--- src/rtl/md5_pkg.sv ---
`default_nettype none
// ============================================================================
//  Module  : md5_pkg
//  Brief   : Shared constants and FSM encoding for the MD5 hex text output.
//            MD5_HEX_CRLF_EN (optional) appends CR/LF after the 32 hex chars.
//  Revision: 1.0  initial release
// ============================================================================
package md5_pkg;

  // MD5 initialisation vector (words A..D)
  localparam logic [31:0] MD5_IV_A = 32'h67452301;
  localparam logic [31:0] MD5_IV_B = 32'hEFCDAB89;
  localparam logic [31:0] MD5_IV_C = 32'h98BADCFE;
  localparam logic [31:0] MD5_IV_D = 32'h10325476;

  localparam int          HEX_CHARS = 32;
  localparam logic [7:0]  ASCII_CR  = 8'h0D;
  localparam logic [7:0]  ASCII_LF  = 8'h0A;

  // FSM encoding
  typedef logic [1:0] state_t;
  localparam state_t ST_IDLE = 2'd0;
  localparam state_t ST_SEND = 2'd1;
  localparam state_t ST_GAP  = 2'd2;

endpackage : md5_pkg
`default_nettype wire

--- src/rtl/md5_hex_out_nibble.sv ---
`default_nettype none
// ============================================================================
//  Module  : nibble_to_ascii
//  Brief   : Combinational 4-bit value to lowercase ASCII hex digit.
//  Revision: 1.0  initial release
// ============================================================================
module nibble_to_ascii (
  input  logic [3:0] nibble_i,
  output logic [7:0] ascii_o
);

  // 0-9 map onto '0'..'9'; 10-15 map onto 'a'..'f' (8'h57 + 10 = 8'h61)
  always_comb begin
    if (nibble_i < 4'd10) ascii_o = 8'h30 + {4'h0, nibble_i};
    else                  ascii_o = 8'h57 + {4'h0, nibble_i};
  end

endmodule : nibble_to_ascii
`default_nettype wire

--- src/rtl/md5_hex_out.sv ---
`default_nettype none
// ============================================================================
//  Module  : md5_hex_out
//  Brief   : Latches the final MD5 digest and streams it as lowercase ASCII
//            hex over a valid/ready interface. Define MD5_HEX_CRLF_EN to
//            append CR and LF after the 32 hex characters.
//  Revision: 1.0  initial release
// ============================================================================
module md5_hex_out
  import md5_pkg::*;
#(
  parameter int LE_ORDER   = 1,
  parameter int GAP_CYCLES = 0
) (
  input  logic        clk,
  input  logic        reset,
  input  logic        digest_valid,
  input  logic [31:0] digest_a,
  input  logic [31:0] digest_b,
  input  logic [31:0] digest_c,
  input  logic [31:0] digest_d,
  output logic        char_valid,
  output logic [7:0]  char_data,
  input  logic        char_ready,
  output logic        char_last,
  output logic        busy,
  output logic        done,
  output logic        overrun
);

`ifdef MD5_HEX_CRLF_EN
  localparam logic [5:0] c_LAST_IDX = 6'(HEX_CHARS + 1);
`else
  localparam logic [5:0] c_LAST_IDX = 6'(HEX_CHARS - 1);
`endif
  localparam logic [7:0] c_GAP_LAST = (GAP_CYCLES > 0) ? 8'(GAP_CYCLES - 1) : 8'd0;

  state_t         state_q, state_d;
  logic [5:0]     idx_q, idx_d;
  logic [7:0]     gap_q, gap_d;
  logic [127:0]   shadow_q, shadow_d;
  logic           done_q, done_d;
  logic           overrun_q, overrun_d;
  logic           char_valid_q;
  logic [7:0]     char_data_q;
  logic           char_last_q;

  logic           w_hs;
  logic [31:0]    w_word;
  logic [7:0]     w_byte;
  logic [3:0]     w_nibble;
  logic [7:0]     w_hex;
  logic [7:0]     w_char;

  assign w_hs = char_valid_q & char_ready;

  // Next-state: capture, per-char advance, inter-char gap and overrun detection
  always_comb begin
    state_d   = state_q;
    idx_d     = idx_q;
    gap_d     = gap_q;
    shadow_d  = shadow_q;
    done_d    = 1'b0;
    overrun_d = overrun_q;
    case (state_q)
      ST_IDLE: begin
        if (digest_valid) begin
          shadow_d = {digest_a, digest_b, digest_c, digest_d};
          state_d  = ST_SEND;
          idx_d    = 6'd0;
        end
      end
      ST_SEND: begin
        if (w_hs) begin
          if (idx_q == c_LAST_IDX) begin
            state_d = ST_IDLE;
            idx_d   = 6'd0;
            done_d  = 1'b1;
          end else begin
            idx_d = idx_q + 6'd1;
            if (GAP_CYCLES > 0) begin
              state_d = ST_GAP;
              gap_d   = 8'd0;
            end
          end
        end
      end
      ST_GAP: begin
        if (gap_q == c_GAP_LAST) begin
          state_d = ST_SEND;
          gap_d   = 8'd0;
        end else begin
          gap_d = gap_q + 8'd1;
        end
      end
      default: begin
        state_d = ST_IDLE;
        idx_d   = 6'd0;
        gap_d   = 8'd0;
      end
    endcase
    // A digest arriving while busy (including the final-handshake cycle) is lost
    if (digest_valid && (state_q != ST_IDLE)) overrun_d = 1'b1;
  end

  // Select the word for the next character from the next-state shadow/index
  always_comb begin
    case (idx_d[4:3])
      2'd0:    w_word = shadow_d[127:96];
      2'd1:    w_word = shadow_d[95:64];
      2'd2:    w_word = shadow_d[63:32];
      default: w_word = shadow_d[31:0];
    endcase
  end

  generate
    if (LE_ORDER != 0) begin : g_le
      // Standard MD5 text: least-significant byte of each word first
      always_comb begin
        case (idx_d[2:1])
          2'd0:    w_byte = w_word[7:0];
          2'd1:    w_byte = w_word[15:8];
          2'd2:    w_byte = w_word[23:16];
          default: w_byte = w_word[31:24];
        endcase
      end
    end else begin : g_be
      // Raw word order: most-significant byte first
      always_comb begin
        case (idx_d[2:1])
          2'd0:    w_byte = w_word[31:24];
          2'd1:    w_byte = w_word[23:16];
          2'd2:    w_byte = w_word[15:8];
          default: w_byte = w_word[7:0];
        endcase
      end
    end
  endgenerate

  assign w_nibble = idx_d[0] ? w_byte[3:0] : w_byte[7:4];

  nibble_to_ascii u_nibble_to_ascii (
    .nibble_i (w_nibble),
    .ascii_o  (w_hex)
  );

`ifdef MD5_HEX_CRLF_EN
  // Trailing line terminator after the hex digits
  always_comb begin
    if (idx_d == 6'(HEX_CHARS))          w_char = ASCII_CR;
    else if (idx_d == 6'(HEX_CHARS + 1)) w_char = ASCII_LF;
    else                                 w_char = w_hex;
  end
`else
  assign w_char = w_hex;
`endif

  // State and output registers; outputs load from next state so the first
  // character appears the cycle after capture and holds while stalled
  always_ff @(posedge clk) begin
    if (reset) begin
      state_q      <= ST_IDLE;
      idx_q        <= 6'd0;
      gap_q        <= 8'd0;
      shadow_q     <= '0;
      done_q       <= 1'b0;
      overrun_q    <= 1'b0;
      char_valid_q <= 1'b0;
      char_data_q  <= 8'h00;
      char_last_q  <= 1'b0;
    end else begin
      state_q      <= state_d;
      idx_q        <= idx_d;
      gap_q        <= gap_d;
      shadow_q     <= shadow_d;
      done_q       <= done_d;
      overrun_q    <= overrun_d;
      char_valid_q <= (state_d == ST_SEND);
      char_data_q  <= (state_d == ST_SEND) ? w_char : 8'h00;
      char_last_q  <= (state_d == ST_SEND) && (idx_d == c_LAST_IDX);
    end
  end

  assign char_valid = char_valid_q;
  assign char_data  = char_data_q;
  assign char_last  = char_last_q;
  assign busy       = (state_q != ST_IDLE);
  assign done       = done_q;
  assign overrun    = overrun_q;

endmodule : md5_hex_out
`default_nettype wire

--- config.mk ---
export PLATFORM = ihp-sg13g2
export DESIGN_NAME = md5_hex_out
export DESIGN_NICKNAME = d
export VERILOG_FILES = /design/src/rtl/md5_pkg.sv /design/src/rtl/md5_hex_out_nibble.sv /design/src/rtl/md5_hex_out.sv
export SDC_FILE = /design/constraint.sdc
export NUM_CORES = 1
export LEC_CHECK = 0
export BUFFER_PORTS_ARGS = -buffer_cell sg13g2_buf_2
export CORE_ASPECT_RATIO = 1.5
export CORE_MARGIN = 18
export CORE_UTILIZATION = 54
export DETAILED_ROUTE_END_ITERATION = 12
export GPL_ROUTABILITY_DRIVEN = 0
export PLACE_DENSITY = 0.77
export SLEW_MARGIN = 25
export SYNTH_ARGS = -nofsm -noshare
export SYNTH_HDL_FRONTEND = slang
export SYNTH_HIERARCHICAL = 1
export SYNTH_SLANG_ARGS = --single-unit
export TNS_END_PERCENT = 10
--- constraint.sdc ---
create_clock -name clk -period 3 [get_ports clk]
set_input_delay 0.75 -clock clk [delete_from_list [all_inputs] [get_ports clk]]
set_output_delay 0.75 -clock clk [all_outputs]
set_load 0.01 [all_outputs]
### Yosys cells after proc, flatten, opt, wreduce, memory -nomap -nowiden

Index checks and enable logic that the tools add are counted.

| storage, ports and cells | value |
|---|---|
| bits of input ports | 132 |
| word-level logic and storage cells | 55 |
| register bits | 156 |
| output and inout bits | 13 |

| cells by class | value |
|---|---|
| equality and inequality tests | 9 |
| bitwise operators | 4 |
| reductions and logical operators | 10 |
| magnitude comparators | 1 |
| add/sub/neg operators | 4 |
| multiplexer cells | 18 |

Operator list:

| kind | number |
|---|---|
| 128-bit 2-to-1 mux | 2 |
| 32-bit one-hot mux with 3 select lines | 1 |
| 8-bit one-hot mux with 3 select lines | 1 |
| 6-bit 2-to-1 mux | 3 |
| 6-bit one-hot mux with 3 select lines | 1 |
| 8-bit 2-to-1 mux | 2 |
| 8-bit one-hot mux with 2 select lines | 1 |
| 6-bit by 5-bit equality test with 1-bit output, second input constant | 2 |
| 7-bit by 4-bit adder with 8-bit output, first input constant | 1 |
| 8-bit by 1-bit adder with 8-bit output, second input constant | 1 |
| 2-bit by 1-bit equality test with 1-bit output, second input constant | 4 |
| 8-bit zero test | 1 |
| 2-bit 2-to-1 mux | 4 |
| 6-bit by 4-bit adder with 7-bit output, first input constant | 1 |
| 6-bit by 1-bit adder with 6-bit output, second input constant | 1 |
| 2-bit equality test, second input constant | 3 |
| 2-bit zero test | 3 |
| 2-bit one-hot mux with 3 select lines | 1 |
| 4-bit < comparator, second input constant | 1 |
| 4-bit 2-to-1 mux | 1 |
| 2-bit OR reduction | 2 |
| 1-bit inverter | 3 |
| 3-bit OR reduction | 1 |
| 1-bit logical AND | 2 |
| 3 further kinds | 3 |

### Depth between registers and ports, before layout

| logic depth | value |
|---|---|
| depth after elaboration | 10 |
| mapped depth | 15 |
| depth with buffers taken out | 11 |

### By module

The synthesis kept the hierarchy.

Modules (own cells, without submodules):

| module | instances | area each (sq um) | sequential area each (sq um) | cells an instance |
|---|---|---|---|---|
| md5_hex_out | 1 | 15243.2 | 7593.3 | 910 |
| nibble_to_ascii | 1 | 132.5 | 0.0 | 15 |

### Worst setup path after synthesis

Ideal clock, no wire load.

| timing path | value |
|---|---|
| kind | input port to flip-flop |
| start point | input port char_ready |
| end point | register char_data_q[0], in the netlist char_data[0] |
| slack | 0.620 ns |
| arrival | 2.264 ns |
| library setup time | 0.116 ns |
| data required time | 2.884 ns |
| buffers on the path | 3 |
| stages on the path | 13 |
| cell sequence | buf_8 nand4_1 buf_4 a221oi_1 nor2_1 buf_8 a221oi_1 o21ai_1 nor4_1 a221oi_1 o21ai_1 xnor2_1 and2_1 |

| on the way | value |
|---|---|
| longest elaborated chain between the ends | 9 |
| elaborated cells between the ends (all ways) | 21 |
| those cells by class | 2 x add/sub; 1 x order compare; 5 x eq/ne; 8 x mux; 2 x bitwise; 3 x reduce/logical |

Ends and longest elaborated chain:

| element | RTL line | RTL |
|---|---|---|
| from (decl) | md5_hex_out.sv:24 | `input logic char_ready,` |
| 1-bit AND (*) | md5_hex_out.sv:55 | `assign w_hs = char_valid_q & char_ready;` |
| 6-bit 2-to-1 mux (*) | md5_hex_out.sv:74 | `if (w_hs) begin` |
| 6-bit one-hot mux with 3 select lines (*) | md5_hex_out.sv:65 | `case (state_q)` |
| 2-bit equality test (tied with other cells) | md5_hex_out.sv:108 | `case (idx_d[4:3])` |
| 32-bit one-hot mux with 3 select lines | md5_hex_out.sv:108 |  |
| 8-bit one-hot mux with 3 select lines | md5_hex_out.sv:120 | `case (idx_d[2:1])` |
| 4-bit 2-to-1 mux (*) | md5_hex_out.sv:140 | `assign w_nibble = idx_d[0] ? w_byte[3:0] : w_byte[7:4];` |
| named net w_nibble[2] | md5_hex_out.sv:51 | `logic [3:0] w_nibble;` |
| 4-bit < comparator (*) | md5_hex_out_nibble.sv:14 | `if (nibble_i < 4'd10) ascii_o = 8'h30 + {4'h0, nibble_i};` |
| 8-bit 2-to-1 mux (*) | md5_hex_out_nibble.sv:14 |  |
| named net w_char[0] | md5_hex_out.sv:53 | `logic [7:0] w_char;` |
| to (signal assigned) | md5_hex_out.sv:179 | `char_data_q <= (state_d == ST_SEND) ? w_char : 8'h00;` |
| to (decl) | md5_hex_out.sv:45 | `logic [7:0] char_data_q;` |

The timed path passes the listed nets; every way through them passes the cells marked *.
A chain may end at the register's enable or synchronous reset.

### Worst setup path in the final report

| timing path | value |
|---|---|
| start point | input port digest_valid |
| end point | register char_data_q[3], in the netlist char_data[3] |

| on the way | value |
|---|---|
| longest elaborated chain between the ends | 8 |
| elaborated cells between the ends (all ways) | 22 |
| those cells by class | 2 x add/sub; 1 x order compare; 5 x eq/ne; 10 x mux; 1 x bitwise; 3 x reduce/logical |

Ends and longest elaborated chain:

| element | RTL line | RTL |
|---|---|---|
| from (decl) | md5_hex_out.sv:17 | `input logic digest_valid,` |
| 6-bit 2-to-1 mux | md5_hex_out.sv:67 | `if (digest_valid) begin` |
| 6-bit one-hot mux with 3 select lines | md5_hex_out.sv:65 |  |
| 2-bit equality test (tied with other cells) | md5_hex_out.sv:108 |  |
| 32-bit one-hot mux with 3 select lines | md5_hex_out.sv:108 |  |
| 8-bit one-hot mux with 3 select lines | md5_hex_out.sv:120 |  |
| 4-bit 2-to-1 mux (*) | md5_hex_out.sv:140 |  |
| named net w_nibble[1] | md5_hex_out.sv:51 |  |
| 7-bit by 4-bit adder with 8-bit output (tied with other cells) | md5_hex_out_nibble.sv:15 | `else ascii_o = 8'h57 + {4'h0, nibble_i};` |
| 8-bit 2-to-1 mux (*) | md5_hex_out_nibble.sv:14 |  |
| named net w_char[3] | md5_hex_out.sv:53 |  |

Marks and branches as above.

==> summary.json <==
{
  "tritoncts_num_sinks": 155,
  "maxClockFrequency_ghz": 0.381,
  "synthesis.instances": 925,
  "tritoncts_clock_tree": "built",
  "critPathMaxFanout": 8,
  "relSlewSlack": 0.852,
  "routed-via-count": 7713,
  "violations": "fanout limit",
  "pin_count_of_the_biggest_net_entering_global_routing": 17,
  "fp.coreArea_um2": 28000,
  "synth-xor-area-share": 0.00189,
  "layoutNonFillerInstCount": 1301,
  "combPwrFrac": 0.084,
  "route.antenna.remaining_nets": 0,
  "leakagePower_nw": 663,
  "worst_ep_required_time_ps": 3250,
  "die_h_um": 243,
  "mux_contribution_to_synthesized_area": 0.0900,
  "nets": 1430,
  "drt_wl_cell_um": 26.9,
  "cts_root_buffer": "sg13g2_buf_8",
  "timing_hold_violations_final": 0,
  "clk_latency_ps": 370,
  "cell_internal_pwr_mw": 4.76,
  "synth_compound_area_frac": 0.145,
  "cts-buffers-inserted": 49,
  "num_io_pins": 145,
  "whs_ps": 286,
  "numPlacedInstances": 1247,
  "post-dp-hpwl_mm": 27.9,
  "post_cts.repair.setup_buffers": 0,
  "cp_data_arrival_time_ps": 2880,
  "htreeDepth": 5,
  "p_clk_frac": 0.398,
  "areaGrowthSynthToFinish_pct": 25.2,
  "dr.pass1.iters": 5,
  "first_iteration_detailed_routing_drc_count": 688,
  "drc": 0,
  "holdCritPathClass": "reg2reg",
  "global_route.usage.total": 0.111,
  "dieArea_um2": 42200,
  "setup_total_negative_slack_ps": 0,
  "path_class": "in2reg",
  "synth_top_cell_area_share": 0.494,
  "resize_count_post_cts": 0,
  "pwr_density_cell_nw_per_um2": 300,
  "grt_setup_unrepaired": "no",
  "cpMostUsedCell": "sg13g2_buf_2",
  "worst_max_slew_pin_slew_ps": 371,
  "first_global_vias": 7580,
  "mostFrequentLayoutCells": "sg13g2_nand2_1 (168), sg13g2_tiehi (156), sg13g2_dfrbpq_1 (155)",
  "final_min_period_over_clock_period": 0.876,
  "timing.final.crit_period_ps": 2630,
  "clock-skew-final_ps": 7.32,
  "max-cap-violations": 0,
  "grt_antenna_before_repair": 0,
  "worst_setup_hold_path_clk_slew_ps": 30,
  "maximum_buffer_depth_of_the_clock_tree": 3,
  "cts_hold_repair.buffers": 0,
  "grt-ovfl-total": 0,
  "wire_length_of_the_first_global_routing_pass_mm": 52.9,
  "ffs_latches_synth": 155,
  "irDropWorstVdd_mv": 4.51,
  "yosysWarningCount": 4,
  "end_kind": "register",
  "p_sw_mw": 1.01,
  "critPathTopFamily": "simple AND/OR/NAND/NOR gates",
  "proportion_of_synthesized_chip_area_in_sequential_cells": 0.494,
  "timing.critical_path.slowest_stage_cell": "sg13g2_nor2_1",
  "tapcell_cnt": 0,
  "initial_core_util": 0.549,
  "totalWireLength_mm": 35.0,
  "drive_gt1_frac": 0.161,
  "floorplan.die.width_um": 174,
  "antenna_cells_inserted": 0,
  "num_rows": 54,
  "top_reg_cell_synth": "sg13g2_dfrbpq_1",
  "worst_setup_path_start_kind": "input pin",
  "numPortBuffers": 144,
  "fill_cells": 1379,
  "critical_path_buf_inv_count": 5,
  "synth_comb_area_leader": "simple AND/OR/NAND/NOR gates",
  "commonest_non_fill_non_tap_cell_in_the_layout": "sg13g2_nand2_1",
  "netlist_area_um2": 15400,
  "netlist_top_cells_area": "sg13g2_dfrbpq_1 (49%), sg13g2_mux2_1 (8.3%), sg13g2_nand2_1 (7.9%)",
  "cp_cell_sequence": "buf_2, nand2b_1, nor2_1, buf_2, buf_2, buf_1, mux2_1, a22oi_1, a21oi_1, nor3_1, a22oi_1, buf_1, nor2b_1, and2_1, and2_1",
  "netlist-cell-type-count": 34,
  "power.share.sequential": 0.517,
  "synth.avg_cell_area_um2": 16.6,
  "setup-violations-final": 0,
  "final_core_utilization": 0.687,
  "synth_top_area_cell": "sg13g2_dfrbpq_1",
  "power.share.switching": 0.175,
  "synth-simple-area-share": 0.205,
  "via_per_inst": 5.93,
  "fanout_violations": 1,
  "slew_violations": 0,
  "run_status": "finished, violations left",
  "slowest_delay_ps": 240
}
[kinds of logic after synthesis]
logic type                after synthesis
xor gates and xnor gates                2
buffers and inverters                  95
DFF                                   155
other                                   3
muxes                                  73
and+or+nand+nor                       379
AOI/OAI and AO/OA                     218
[tightest hold or removal path: stages (launching register included)]
cell and delay (ps):
sg13g2_dfrbpq_1 180, sg13g2_a21oi_1 50, sg13g2_nor2_1 30
[worst paths after layout]
kind | from | endpoint | slack [ps] | depth (start not counted)
worst max-delay path | digest_valid | char_data[3] | 370 | 15
worst min-delay path | overrun | overrun | 290 | 2
worst max register to register | state_q[1] | char_data[3] | 540 | 14
worst min register to register | overrun | overrun | 290 | 2
[power groups by stage]
stage                     Combinational (mW)  Clock [mW]  Sequential (mW)
final                                  0.487        2.30             2.98
after global routing                   0.533        2.40             2.99
after global placement                 0.470           0             3.00
after floorplan                        0.320           0             2.99
after CTS                              0.481        2.31             2.98
after detailed placement               0.475           0             3.01
[flip-flops by register name, indices dropped and copies added, names as in the netlist]
register,count
idx_q,6
gap_q,8
overrun,1
done,1
char_data,8
char_last,1
state_q,2
shadow_q,128
[synthesized netlist by cell type, types with 9 or more instances]
cell type	instances
sg13g2_nor3_1	13
sg13g2_a221oi_1	29
sg13g2_mux2_1	70
sg13g2_buf_8	10
sg13g2_a21oi_1	103
sg13g2_nor4_1	9
sg13g2_and2_1	16
sg13g2_a22oi_1	37
sg13g2_nand3_1	19
sg13g2_dfrbpq_1	155
sg13g2_nor2b_1	72
sg13g2_buf_2	21
sg13g2_inv_1	11
sg13g2_buf_4	12
sg13g2_nand2b_1	9
sg13g2_nand2_1	168
sg13g2_buf_1	41
sg13g2_nor2_1	43
sg13g2_o21ai_1	41
[per-layer routing]
metal | GRT usage | vias up | wire length, µm
Metal5 | 0 | - | 54
Metal4 | 0.00879 | 11 | 2650
Metal3 | 0.155 | 332 | 14100
Metal2 | 0.301 | 3437 | 18300
Metal1 | - | 3933 | -
[final cells by class]
cell class	count	area (µm²)	share of cell area
Clock inverter	5	27.2	0.00141
Clock buffer	49	1500	0.0781
Tie cell	157	1140	0.0592
Multi-Input combinational cell	672	6800	0.353
Timing Repair Buffer	252	2130	0.110
Inverter	11	59.9	0.00311
Sequential cell	155	7590	0.394
[through the flow]
step	power [mW]	setup WS [ps]	instance area (µm²)
2_1_floorplan	3.31	620	16500
3_3_place_gp	3.47	101	17700
3_5_place_dp	3.48	41.2	17700
5_1_grt	5.93	237	19300
6_report	5.77	373	19300
4_1_cts	5.78	408	19300
No activity file was read; power rests on OpenSTA's default activity.
